File: src/rtl/conversor_binario_bcd.sv
// Iterative binary-to-BCD converter (shift-add-3) with a valid/ready handshake on both sides.
// Optional leading-zero blanking of the result is enabled with `define APAGA_ZEROS_EN.
module conversor_binario_bcd #(
  parameter int LARGURA_BIN = 8,
  parameter int DIGITOS     = 3
) (
  input  logic                     clk,
  input  logic                     rst_n,
  input  logic                     entrada_valida,
  output logic                     entrada_pronta,
  input  logic [LARGURA_BIN-1:0]   valor_bin,
  output logic                     saida_valida,
  input  logic                     saida_pronta,
  output logic [4*DIGITOS-1:0]     digitos_bcd,
  output logic                     estouro
);

  // state   | meaning
  // OCIOSO  | waiting for entrada_valida; entrada_pronta = 1
  // DESLOCA | one add-3/shift step per cycle, counter runs down to 1
  // PRONTO  | result registered and held until saida_pronta

  localparam int CW = $clog2(LARGURA_BIN + 1);
  localparam int BW = 4 * DIGITOS;

  typedef enum logic [1:0] {OCIOSO, DESLOCA, PRONTO} estado_t;

  estado_t                estado;
  logic [LARGURA_BIN-1:0] bin_sr;
  logic [BW-1:0]          bcd_acc;
  logic [BW-1:0]          bcd_adj;
  logic [BW-1:0]          bcd_shift;
  logic [BW-1:0]          bcd_final;
  logic [CW-1:0]          contador;
  logic                   estouro_acc;
  logic                   transbordo;

  always_comb begin
    bcd_adj = bcd_acc;
    for (int i = 0; i < DIGITOS; i++) begin
      if (bcd_acc[4*i +: 4] >= 4'd5)
        bcd_adj[4*i +: 4] = bcd_acc[4*i +: 4] + 4'd3;
    end
  end

  // The bit leaving the top nibble can only be set when the value needs more digits.
  assign bcd_shift  = {bcd_adj[BW-2:0], bin_sr[LARGURA_BIN-1]};
  assign transbordo = bcd_adj[BW-1];

`ifdef APAGA_ZEROS_EN
  logic achou;

  always_comb begin
    bcd_final = bcd_shift;
    achou     = 1'b0;
    for (int i = DIGITOS - 1; i >= 1; i--) begin
      if (!achou && bcd_shift[4*i +: 4] == 4'h0)
        bcd_final[4*i +: 4] = 4'hF;
      else
        achou = 1'b1;
    end
  end
`else
  assign bcd_final = bcd_shift;
`endif

  always_ff @(posedge clk or negedge rst_n) begin
    if (!rst_n) begin
      estado         <= OCIOSO;
      entrada_pronta <= 1'b1;
      saida_valida   <= 1'b0;
      digitos_bcd    <= '0;
      estouro        <= 1'b0;
      contador       <= '0;
      bin_sr         <= '0;
      bcd_acc        <= '0;
      estouro_acc    <= 1'b0;
    end else begin
      case (estado)
        OCIOSO: begin
          if (entrada_valida) begin
            bin_sr         <= valor_bin;
            bcd_acc        <= '0;
            estouro_acc    <= 1'b0;
            estouro        <= 1'b0;
            contador       <= CW'(LARGURA_BIN);
            entrada_pronta <= 1'b0;
            estado         <= DESLOCA;
          end
        end
        DESLOCA: begin
          bcd_acc     <= bcd_shift;
          bin_sr      <= bin_sr << 1;
          estouro_acc <= estouro_acc | transbordo;
          contador    <= contador - CW'(1);
          if (contador == CW'(1)) begin
            digitos_bcd  <= bcd_final;
            estouro      <= estouro_acc | transbordo;
            saida_valida <= 1'b1;
            estado       <= PRONTO;
          end
        end
        PRONTO: begin
          // No new input in the release cycle: entrada_pronta rises one cycle later.
          if (saida_pronta) begin
            saida_valida   <= 1'b0;
            entrada_pronta <= 1'b1;
            estado         <= OCIOSO;
          end
        end
        default: estado <= OCIOSO;
      endcase
    end
  end

endmodule

File: config.mk
export PLATFORM = asap7
export DESIGN_NAME = conversor_binario_bcd
export DESIGN_NICKNAME = d
export VERILOG_FILES = /design/src/rtl/conversor_binario_bcd.sv
export SDC_FILE = /design/constraint.sdc
export NUM_CORES = 1
export LEC_CHECK = 0
export ABC_CLOCK_PERIOD_IN_PS = 150
export BUFFER_PORTS_ARGS = -buffer_cell BUFx2_ASAP7_75t_R
export CAP_MARGIN = 20
export CORE_MARGIN = 0.75
export CORE_UTILIZATION = 44
export CORNER = BC
export DETAILED_ROUTE_END_ITERATION = 7
export PLACE_DENSITY = 0.75
export SKIP_LAST_GASP = 1
export SLEW_MARGIN = 10
export SYNTH_ARGS = -nofsm -noshare
export SYNTH_HDL_FRONTEND = slang
export SYNTH_SLANG_ARGS = --single-unit
File: constraint.sdc
# times in ps, capacitances in fF
create_clock -name clk -period 150 [get_ports clk]
set_clock_uncertainty 5 [all_clocks]
set_input_delay 7.5 -clock clk [delete_from_list [all_inputs] [get_ports clk]]
set_output_delay 7.5 -clock clk [all_outputs]
set_load 2 [all_outputs]
==> impl_summary.log, run 1 <==
INFO  metric grt_setup_unrepaired = yes
INFO  metric wl_m2 = 221 µm
INFO  metric synth-warning-count = 1
INFO  metric die_ar = 100 µm²
INFO  metric mappedNetlistArea = 31.9 µm²
INFO  metric tritoncts.num_buffers = 5
INFO  metric syn_to_final_growth = 36.1%
INFO  metric viasPerCell = 6.15
INFO  metric hold-worst-slack = 1.81 ps
INFO  metric timing.final.crit_share = 115%
INFO  metric worst_setup_hold_path_clk_slew = 28 ps
INFO  metric place.gp.congestion = 0.551
INFO  metric worst_setup_path_end_kind = flip-flop
INFO  metric grt_max_degree = 23
INFO  metric mostFrequentLayoutCell = BUFx2
INFO  metric die_h = 10.0 µm
INFO  metric cts.root.buffer_cell = BUFx2
INFO  metric critical_path_arrival = 193 ps
INFO  metric max-vdd-ir-drop = 0.0119 V
INFO  metric track_usage = 8.45%
INFO  metric global_route.overflow_total = 0
INFO  metric detailedPlace.worstSlack = -16.5 ps
INFO  metric synthFlopType = DFFASRHQNx1
INFO  metric worstPathMaxFanout = 10
INFO  metric crit_path_time_final = 172 ps
INFO  metric drt_pass1_iterations = 2
INFO  metric route.detailed.drc = 0
INFO  metric worst_slack = -22.0 ps
INFO  metric post-dp-hpwl = 446 µm
INFO  metric register_area = 15.9 µm²
INFO  metric final_hold_viol_count = 0
INFO  metric tightest_slew = 78.4 ps
INFO  metric share_of_post_route_cells_with_drive_strength_above_1 = 39.5%
INFO  metric worst_hold_path_type = in2reg
INFO  metric post_drt_wl_per_cell = 1.52 µm
INFO  metric static-leakage-power = 0.0222 µW
INFO  metric num_vias = 2498
INFO  metric route.top_layer_used = M5
INFO  metric netlist-cell-type-count = 27
INFO  metric io_pins = 27
INFO  metric async_reset_ff_share = 100%
INFO  metric run_status = complete, but fails checks
INFO  metric final_net_count = 355
INFO  metric count_of_endpoints_failing_setup_in_the_final_report = 35
INFO  metric violations = setup timing
INFO  metric wirelength = 619 µm
INFO  metric cts.sinks = 42
INFO  metric io_buffer_count = 26
INFO  metric cts-htree-levels = 2
INFO  metric routed-wl-m4 = 56 µm
INFO  metric coreArea = 71.0 µm²
INFO  metric floorplan.initialDensity = 45.0%
INFO  metric wl_m3 = 329 µm
INFO  metric std_cell_rows = 31
INFO  metric cts_buffer_depth = 2
INFO  metric multiInputGateArea = 14.0 µm²
INFO  metric critical_path_required = 171 ps
INFO  metric cp-start-kind = flip-flop
INFO  metric synthesized_area_per_cell = 0.145 µm²
INFO  metric synth_cells = 220
INFO  metric power.density = 57900 nW/µm²
INFO  metric ys_seq_area_share = 49.9%
INFO  metric drt_iter0_drc = 44
INFO  metric total_power = 2510 µW
INFO  metric cts_tree = built
INFO  metric headroom_to_the_max_slew_limit = 75.5%
INFO  metric criticalPathCategory = reg2reg
INFO  metric cap_viol_max_count = 0
INFO  metric grt_first_pass_wirelength = 1.07 mm
INFO  metric grt_pass1_vias = 2390
INFO  metric placed_cells = 368
INFO  metric flip_flop_and_latch_count_after_synthesis = 42
INFO  metric number_of_diodes_added_for_antenna_fixing = 0
INFO  metric die_w = 10.0 µm
INFO  metric most-common-layout-cells = BUFx2, DFFASRHQNx1, TIEHIx1
INFO  metric post_detailed_route_count_of_antenna_violating_nets = 0
INFO  metric stdcell_count = 406
INFO  metric final.fill_count = 384
INFO  metric clock_insertion_delay_at_the_later_pin_of_the_skew_report = 40 ps
INFO  metric slew_viol_final = 0
INFO  metric top_achievable_clock_speed = 5.81 GHz
## synth_stat cells (all sizes together) (8+ instances only)
master     count  area share [%]
NAND2         11             3.0
INV           36             5.2
AO21          20             5.5
DFFASRHQN     42              50
AND2           9             2.5
AND3           8             2.2
OR3           14             3.8
BUF           11             3.1
OA21          13             4.2
AOI21         13             4.8
OA211          8             2.9
## layer usage
metal / GRT usage, % / vias up
M1: - / 950
M2: 18.2 / 1392
M3: 18.3 / 141
M4: 2.62 / 15
M5: 1.75 / 0
M6: 0 / 0
M7: 0 / -
## worst paths after layout
kind | end | startpoint | cells after the start | slack, ps
hold reg to reg | saida_valida$_DFFE_PN0P_ | saida_valida$_DFFE_PN0P_ | 1 | 34
setup reg to reg | estouro$_DFFE_PN0P_ | estado[1]$_DFFE_PN0P_ | 6 | -22
setup / recovery | estouro$_DFFE_PN0P_ | estado[1]$_DFFE_PN0P_ | 6 | -22
max in group asynchronous | entrada_pronta$_DFFE_PN1P_ | rst_n | 5 | 79
hold / removal | entrada_pronta$_DFFE_PN1P_ | entrada_valida | 4 | 2
min in group asynchronous | digitos_bcd[9]$_DFFE_PN0P_ | rst_n | 5 | 2
## cell families after synthesis
logic type,count (synthesis),synth area share (%)
AO/OA/AOI/OAI,72,24.5
flip-flops,42,49.9
AND/OR/NAND/NOR,55,15.7
other,1,0.137
buffers and inverters,47,8.27
XOR/XNOR,3,1.51
## repair_timing
action	4_1_cts	5_1_grt
pin swaps	10	4
setup buffers	5	0
hold buffers	23	0
cloned	2	0
gates resized for setup	11	4
hold endpoints to repair	34	0
setup endpoints to repair	39	39
## final cells by class
type,instances,share of cell area (%)
clock buffers,8,2.05
inverters,36,3.83
multi-input cells,130,32.2
flip-flops and latches,42,36.7
well taps,62,4.17
tie cells,42,4.23
repair buffers,86,16.8
## worst max-delay path: stages (launching register included)
cell         delay (ps)
DFFASRHQNx1          47
BUFx3                19
INVx6                 5
OR5x1                36
BUFx6f               19
BUFx3                16
OAI21x1               8
## stage by stage
| stage | setup TNS (ps) | utilization [%] | instance area [µm²] |
|---|---|---|---|
| after floorplan | -219 | - | 34.1 |
| after global placement | -359 | 55.8 | 39.6 |
| after detailed placement | -412 | 55.8 | 39.6 |
| after CTS | -348 | 60.9 | 43.2 |
| after global routing | -557 | 61.2 | 43.4 |
| final | -400 | 61.2 | 43.4 |
## flip-flops by register name, summed over array words and instances (netlist names)
signal	count
estouro_acc	1
entrada_pronta	1
bin_sr	8
bcd_acc	12
saida_valida	1
contador	4
estouro	1
digitos_bcd	12
estado	2
## report_power, final
part           switching [µW]  total (µW)  internal [µW]
registers                 153         820            667
logic                     678        1430            749
clock network             133         268            135
total                     963        2510           1550
No activity file was read; power rests on OpenSTA's default activity.
==> run 2, diff against run 1 <==
--- a/config.mk
+++ b/config.mk
@@ -11,6 +11,7 @@
 export CORE_MARGIN = 0.75
 export CORE_UTILIZATION = 44
 export CORNER = BC
+export CTS_BUF_LIST = BUFx8_ASAP7_75t_R
 export DETAILED_ROUTE_END_ITERATION = 7
 export PLACE_DENSITY = 0.75
 export SKIP_LAST_GASP = 1
==> impl_summary.log, run 2 (synthesized netlist as in run 1, its figures left out) <==
INFO  metric violations = setup timing
INFO  metric worst_setup_hold_path_clk_slew = 12 ps
INFO  metric final_net_count = 352
INFO  metric syn_to_final_growth = 37.7%
INFO  metric place.gp.congestion = 0.551
INFO  metric cts.sinks = 42
INFO  metric cap_viol_max_count = 0
INFO  metric place_area = 39.6 µm²
INFO  metric run_status = complete, but fails checks
INFO  metric post_detailed_route_count_of_antenna_violating_nets = 0
INFO  metric tightest_slew = 70.8 ps
INFO  metric viasPerCell = 6.19
INFO  metric route.detailed.drc = 0
INFO  metric headroom_to_the_max_slew_limit = 77.9%
INFO  metric multiInputGateArea = 14.1 µm²
INFO  metric max-vdd-ir-drop = 0.0153 V
INFO  metric coreArea = 71.0 µm²
INFO  metric critical_path_arrival = 185 ps
INFO  metric most-common-layout-cells = BUFx2, DFFASRHQNx1, TIEHIx1
INFO  metric design_area = 43.9 µm²
INFO  metric critical_path_required = 167 ps
INFO  metric crit_path_max_incr_delay = 45 ps
INFO  metric std_cell_rows = 31
INFO  metric critical-path-slowest-cell = DFFASRHQNx1
INFO  metric post-dp-hpwl = 446 µm
INFO  metric criticalPathCategory = reg2reg
INFO  metric wirelength = 638 µm
INFO  metric share_of_post_route_cells_with_drive_strength_above_1 = 39.0%
INFO  metric global_route.overflow_total = 0
INFO  metric die_ar = 100 µm²
INFO  metric worst_slack = -18.2 ps
INFO  metric num_vias = 2496
INFO  metric drt_pass1_iterations = 3
INFO  metric number_of_diodes_added_for_antenna_fixing = 0
INFO  metric worst_hold_path_type = in2reg
INFO  metric grt_max_degree = 22
INFO  metric cts-htree-levels = 2
INFO  metric crit_path_time_final = 168 ps
INFO  metric static-leakage-power = 0.0231 µW
INFO  metric count_of_endpoints_failing_setup_in_the_final_report = 34
INFO  metric die_w = 10.0 µm
INFO  metric grt_pass1_vias = 2307
INFO  metric cts.root.buffer_cell = BUFx8
INFO  metric mostFrequentLayoutCell = BUFx2
INFO  metric slew_viol_final = 0
INFO  metric cp-start-kind = flip-flop
INFO  metric post_drt_wl_per_cell = 1.58 µm
INFO  metric drt_iter0_drc = 45
INFO  metric grt_first_pass_wirelength = 1.06 mm
INFO  metric die_h = 10.0 µm
INFO  metric register_area = 15.9 µm²
INFO  metric timing.critical_path.mode_cell = BUFx6f
INFO  metric worst_setup_path_end_kind = flip-flop
INFO  metric io_pins = 27
INFO  metric worstPathMaxFanout = 10
INFO  metric final_hold_viol_count = 0
INFO  metric top_achievable_clock_speed = 5.95 GHz
INFO  metric clock_insertion_delay_at_the_later_pin_of_the_skew_report = 36 ps
INFO  metric power.density = 60500 nW/µm²
INFO  metric path_cells = BUFx6f, INVx6, OR5x1, BUFx6f, BUFx3, OAI21x1
INFO  metric timing.final.crit_share = 112%
INFO  metric tritoncts.num_buffers = 5
INFO  metric io_buffer_count = 26
INFO  metric grt_setup_unrepaired = yes
INFO  metric cts_tree = built
INFO  metric floorplan.initialDensity = 45.0%
INFO  metric largest_registers = bcd_acc x12, digitos_bcd x12, bin_sr x8
INFO  metric final.fill_count = 379
INFO  metric track_usage = 8.47%
INFO  metric cts_buffer_depth = 2
INFO  metric detailedPlace.worstSlack = -16.5 ps
run 2: changes by cell type in the layout (fill, tap and decap cells not counted), sizes merged:
cell | before | now
BUF | 94 | 91
run 2: layout make-up:
cell class	count	share of cell area, %
Tap cell	62	4.12
Multi-Input combinational cell	130	32.1
Clock buffer	8	3.19
Inverter	36	3.78
Tie cell	42	4.18
Sequential cell	42	36.3
Timing Repair Buffer	83	16.4
run 2: worst paths after layout:
path                                           from                          to  slack [ps]  cells past startpoint
min reg2reg                saida_valida$_DFFE_PN0P_    saida_valida$_DFFE_PN0P_          34                      1
max                           estado[1]$_DFFE_PN0P_         estouro$_DFFE_PN0P_         -18                      6
min                                    valor_bin[0]       bin_sr[0]$_DFFE_PN0P_           2                      4
max reg2reg                   estado[1]$_DFFE_PN0P_         estouro$_DFFE_PN0P_         -18                      6
max in group asynchronous                     rst_n       bin_sr[1]$_DFFE_PN0P_          97                      5
min in group asynchronous                     rst_n  entrada_pronta$_DFFE_PN1P_          11                      5
run 2: what timing repair did:
action,in CTS,in global routing
endpoints found under the setup margin,38,38
endpoints found under the hold margin,32,0
cloned,2,0
pin swaps,11,3
resized for setup,10,6
setup buffers,7,2
hold buffers,16,0
run 2: where the power goes:
part / internal (µW) / switching (µW)
sequential: 672 / 153
clock: 240 / 138
combinational: 765 / 688
run 2: stage by stage:
step | utilization (%) | setup TNS [ps] | hold slack, ps | total power (µW) | cells
final | 61.9 | -322 | 1.95 | 2660 | 403
after global routing | 61.9 | -479 | 1.57 | 2750 | 403
after CTS | 61.2 | -275 | 1.53 | 2630 | 401
after detailed placement | 55.8 | -412 | 16.2 | 2200 | 368
after global placement | 55.8 | -359 | 16.5 | 2170 | 368
after floorplan | - | -219 | -23.3 | 1870 | 261
run 2: layer usage:
metal | up-vias | wire (µm) | global-route usage, % | share of wire, %
M1 | 944 | - | - | -
M6 | 0 | 0 | 0 | 0
M7 | - | 0 | 0 | 0
M2 | 1389 | 229 | 18.6 | 36
M3 | 146 | 340 | 18.3 | 53
M4 | 17 | 56 | 2.37 | 8.8
M5 | 0 | 11 | 1.75 | 1.7
run 2: worst max-delay path: cells and delay by family, from the launching register on:
kind / cells / cell delay, ps
AO/OA/AOI/OAI: 1 / 8
AND/OR/NAND/NOR: 1 / 35
flip-flops: 1 / 45
buffers and inverters: 4 / 57
==> run 3, diff against run 2 <==
--- a/config.mk
+++ b/config.mk
@@ -5,7 +5,7 @@
 export SDC_FILE = /design/constraint.sdc
 export NUM_CORES = 1
 export LEC_CHECK = 0
-export ABC_CLOCK_PERIOD_IN_PS = 150
+export ABC_CLOCK_PERIOD_IN_PS = 200
 export BUFFER_PORTS_ARGS = -buffer_cell BUFx2_ASAP7_75t_R
 export CAP_MARGIN = 20
 export CORE_MARGIN = 0.75
@@ -13,7 +13,7 @@
 export CORNER = BC
 export CTS_BUF_LIST = BUFx8_ASAP7_75t_R
 export DETAILED_ROUTE_END_ITERATION = 7
-export PLACE_DENSITY = 0.75
+export PLACE_DENSITY = 0.72
 export SKIP_LAST_GASP = 1
 export SLEW_MARGIN = 10
 export SYNTH_ARGS = -nofsm -noshare
==> constraint.sdc (replaced) <==
# times in ps, capacitances in fF
create_clock -name clk -period 200 [get_ports clk]
set_clock_uncertainty 5 [all_clocks]
set_input_delay 10 -clock clk [delete_from_list [all_inputs] [get_ports clk]]
set_output_delay 10 -clock clk [all_outputs]
set_load 2 [all_outputs]
==> impl_summary.log, run 3 (synthesized netlist as in run 1, its figures left out) <==
INFO  metric post_detailed_route_count_of_antenna_violating_nets = 0
INFO  metric post_cts.repair.setup_buffers = 0
INFO  metric die_w = 10.0 µm
INFO  metric cts_tree = built
INFO  metric cp-start-kind = flip-flop
INFO  metric headroom_to_the_max_slew_limit = 75.4%
INFO  metric num_vias = 2311
INFO  metric share_of_post_route_cells_with_drive_strength_above_1 = 29.4%
INFO  metric static-leakage-power = 0.0179 µW
INFO  metric syn_to_final_growth = 24.2%
INFO  metric comb_power_share = 50.7%
INFO  metric worst_hold_path_type = in2reg
INFO  metric std_cell_rows = 31
INFO  metric floorplan.initialDensity = 45.0%
INFO  metric final_core_utilization = 55.8%
INFO  metric critical_path_arrival = 202 ps
INFO  metric cts.root.buffer_cell = BUFx8
INFO  metric slew_viol_final = 0
INFO  metric post-dp-hpwl = 394 µm
INFO  metric crit_path_max_incr_delay = 55 ps
INFO  metric power.density = 44000 nW/µm²
INFO  metric hp-start = valor_bin[0]
INFO  metric track_usage = 7.35%
INFO  metric worst-path-buf-inv = 1
INFO  metric seq_power_share = 36.3%
INFO  metric total_negative_setup_slacks = 0 ps
INFO  metric final_hold_viol_count = 0
INFO  metric drt_pass1_iterations = 2
INFO  metric power_report.internal_total = 1060 µW
INFO  metric cap_viol_max_count = 0
INFO  metric number_of_diodes_added_for_antenna_fixing = 0
INFO  metric timing.critical_path.max_delay_family = simple AND/OR/NAND/NOR gates
INFO  metric final.fill_count = 409
INFO  metric netSwitchingFraction = 39.2%
INFO  metric total_power = 1740 µW
INFO  metric cts_buffer_depth = 2
INFO  metric most-common-layout-cells = DFFASRHQNx1, TIEHIx1, BUFx2
INFO  metric criticalPathCategory = reg2reg
INFO  metric largest_registers = bcd_acc x12, digitos_bcd x12, bin_sr x8
INFO  metric worst_setup_hold_path_clk_slew = 13 ps
INFO  metric clock_power_share = 13.0%
INFO  metric die_h = 10.0 µm
INFO  metric tritoncts.num_buffers = 5
INFO  metric reg2reg_depth = 5
INFO  metric grt_setup_unrepaired = no
INFO  metric wirelength = 560 µm
INFO  metric max-vdd-ir-drop = 0.0101 V
INFO  metric power.net_switching = 683 µW
INFO  metric top_achievable_clock_speed = 5.43 GHz
INFO  metric tightest_slew = 78.9 ps
INFO  metric io_buffer_count = 26
INFO  metric critical-path-slowest-cell = DFFASRHQNx1
INFO  metric post_drt_wl_per_cell = 1.51 µm
INFO  metric worstPathMaxFanout = 9
INFO  metric grt_first_pass_wirelength = 955 µm
INFO  metric multiInputGateArea = 13.3 µm²
INFO  metric route.detailed.drc = 0
INFO  metric crit-reg2reg-capture = estouro$_DFFE_PN0P_
INFO  metric wl_m3 = 291 µm
INFO  metric drt_iter0_drc = 23
INFO  metric worst_setup_path_end_kind = flip-flop
INFO  metric run_status = complete, no violations
INFO  metric register_area = 15.9 µm²
INFO  metric wl_m2 = 209 µm
INFO  metric die_ar = 100 µm²
INFO  metric viasPerCell = 6.23
INFO  metric global_route.overflow_total = 0
INFO  metric ctsResizeCount = 0
INFO  metric routed-wl-m4 = 42 µm
INFO  metric io_pins = 27
INFO  metric cts-htree-levels = 2
INFO  metric min_delay_path_depth = 4
INFO  metric final_net_count = 320
INFO  metric timing.final.crit_share = 92.1%
INFO  metric place.gp.congestion = 0.551
INFO  metric timing.reg2reg.setup_slack = 16 ps
INFO  metric clock_insertion_delay_at_the_later_pin_of_the_skew_report = 37 ps
INFO  metric grt_max_degree = 24
INFO  metric critical_path_required = 218 ps
INFO  metric endpoint_worst_hold = bin_sr[0]$_DFFE_PN0P_
INFO  metric coreArea = 71.0 µm²
INFO  metric reg2reg_from = contador[2]$_DFFE_PN0P_
INFO  metric path_cells = AND2x2, AND5x1, BUFx6f, OR3x1, OAI21x1
INFO  metric crit_path_time_final = 184 ps
INFO  metric grt_pass1_vias = 2143
INFO  metric cts.sinks = 42
INFO  metric count_of_endpoints_failing_setup_in_the_final_report = 0
-- run 3: layout make-up --
type | count | area share, %
Sequential cell | 42 | 40.2
Multi-Input combinational cell | 130 | 33.6
Tap cell | 62 | 4.56
Clock inverter | 3 | 0.405
Clock buffer | 5 | 2.21
Inverter | 36 | 4.16
Timing Repair Buffer | 51 | 10.3
Tie cell | 42 | 4.64
-- run 3: tightest hold or removal path, delay by kind of cell --
| kind | cells | cell delay, ps |
|---|---|---|
| AOI/OAI and AO/OA | 1 | 14 |
| buffers and inverters | 3 | 34 |
-- run 3: power groups by stage --
stage / logic, µW / clock network [µW] / registers, µW
finish: 885 / 227 / 633
global route: 931 / 238 / 643
CTS: 889 / 227 / 633
detailed placement: 879 / 0 / 640
global placement: 873 / 0 / 638
floorplan: 752 / 0 / 616
-- run 3: layer usage --
layer | track usage, % | up-vias | share of wire (%)
M4 | 1.92 | 23 | 7.5
M7 | 0 | - | 0
M3 | 15.0 | 118 | 52
M6 | 0 | 0 | 0
M2 | 16.7 | 1290 | 37
M5 | 2.22 | 0 | 2.9
M1 | - | 880 | -
-- run 3: worst max-delay path by stage --
stage / startpoint / to / cells past startpoint
6_report: contador[2]$_DFFE_PN0P_ / estouro$_DFFE_PN0P_ / 5
5_1_grt: contador[2]$_DFFE_PN0P_ / estouro$_DFFE_PN0P_ / 5
4_1_cts: contador[2]$_DFFE_PN0P_ / estouro$_DFFE_PN0P_ / 5
3_5_place_dp: contador[2]$_DFFE_PN0P_ / estouro$_DFFE_PN0P_ / 5
3_3_place_gp: contador[2]$_DFFE_PN0P_ / estouro$_DFFE_PN0P_ / 5
2_1_floorplan: estado[0]$_DFFE_PN0P_ / digitos_bcd[0]$_DFFE_PN0P_ / 4
-- run 3: repair_timing --
action                                  in CTS  in global routing
endpoints found under the setup margin       0                  0
hold buffers                                16                  0
hold endpoints to repair                    34                  0
-- run 3: stage by stage --
stage               area (µm²)  std cells  hold WS [ps]  worst slack, ps
global route              39.6        371          4.56             10.3
detailed placement        37.4        347          19.4             17.8
floorplan                 33.7        261         -20.8             27.5
global placement          37.4        347          19.1             17.9
finish                    39.6        371          3.68             15.7
CTS                       39.6        371          3.77             16.0
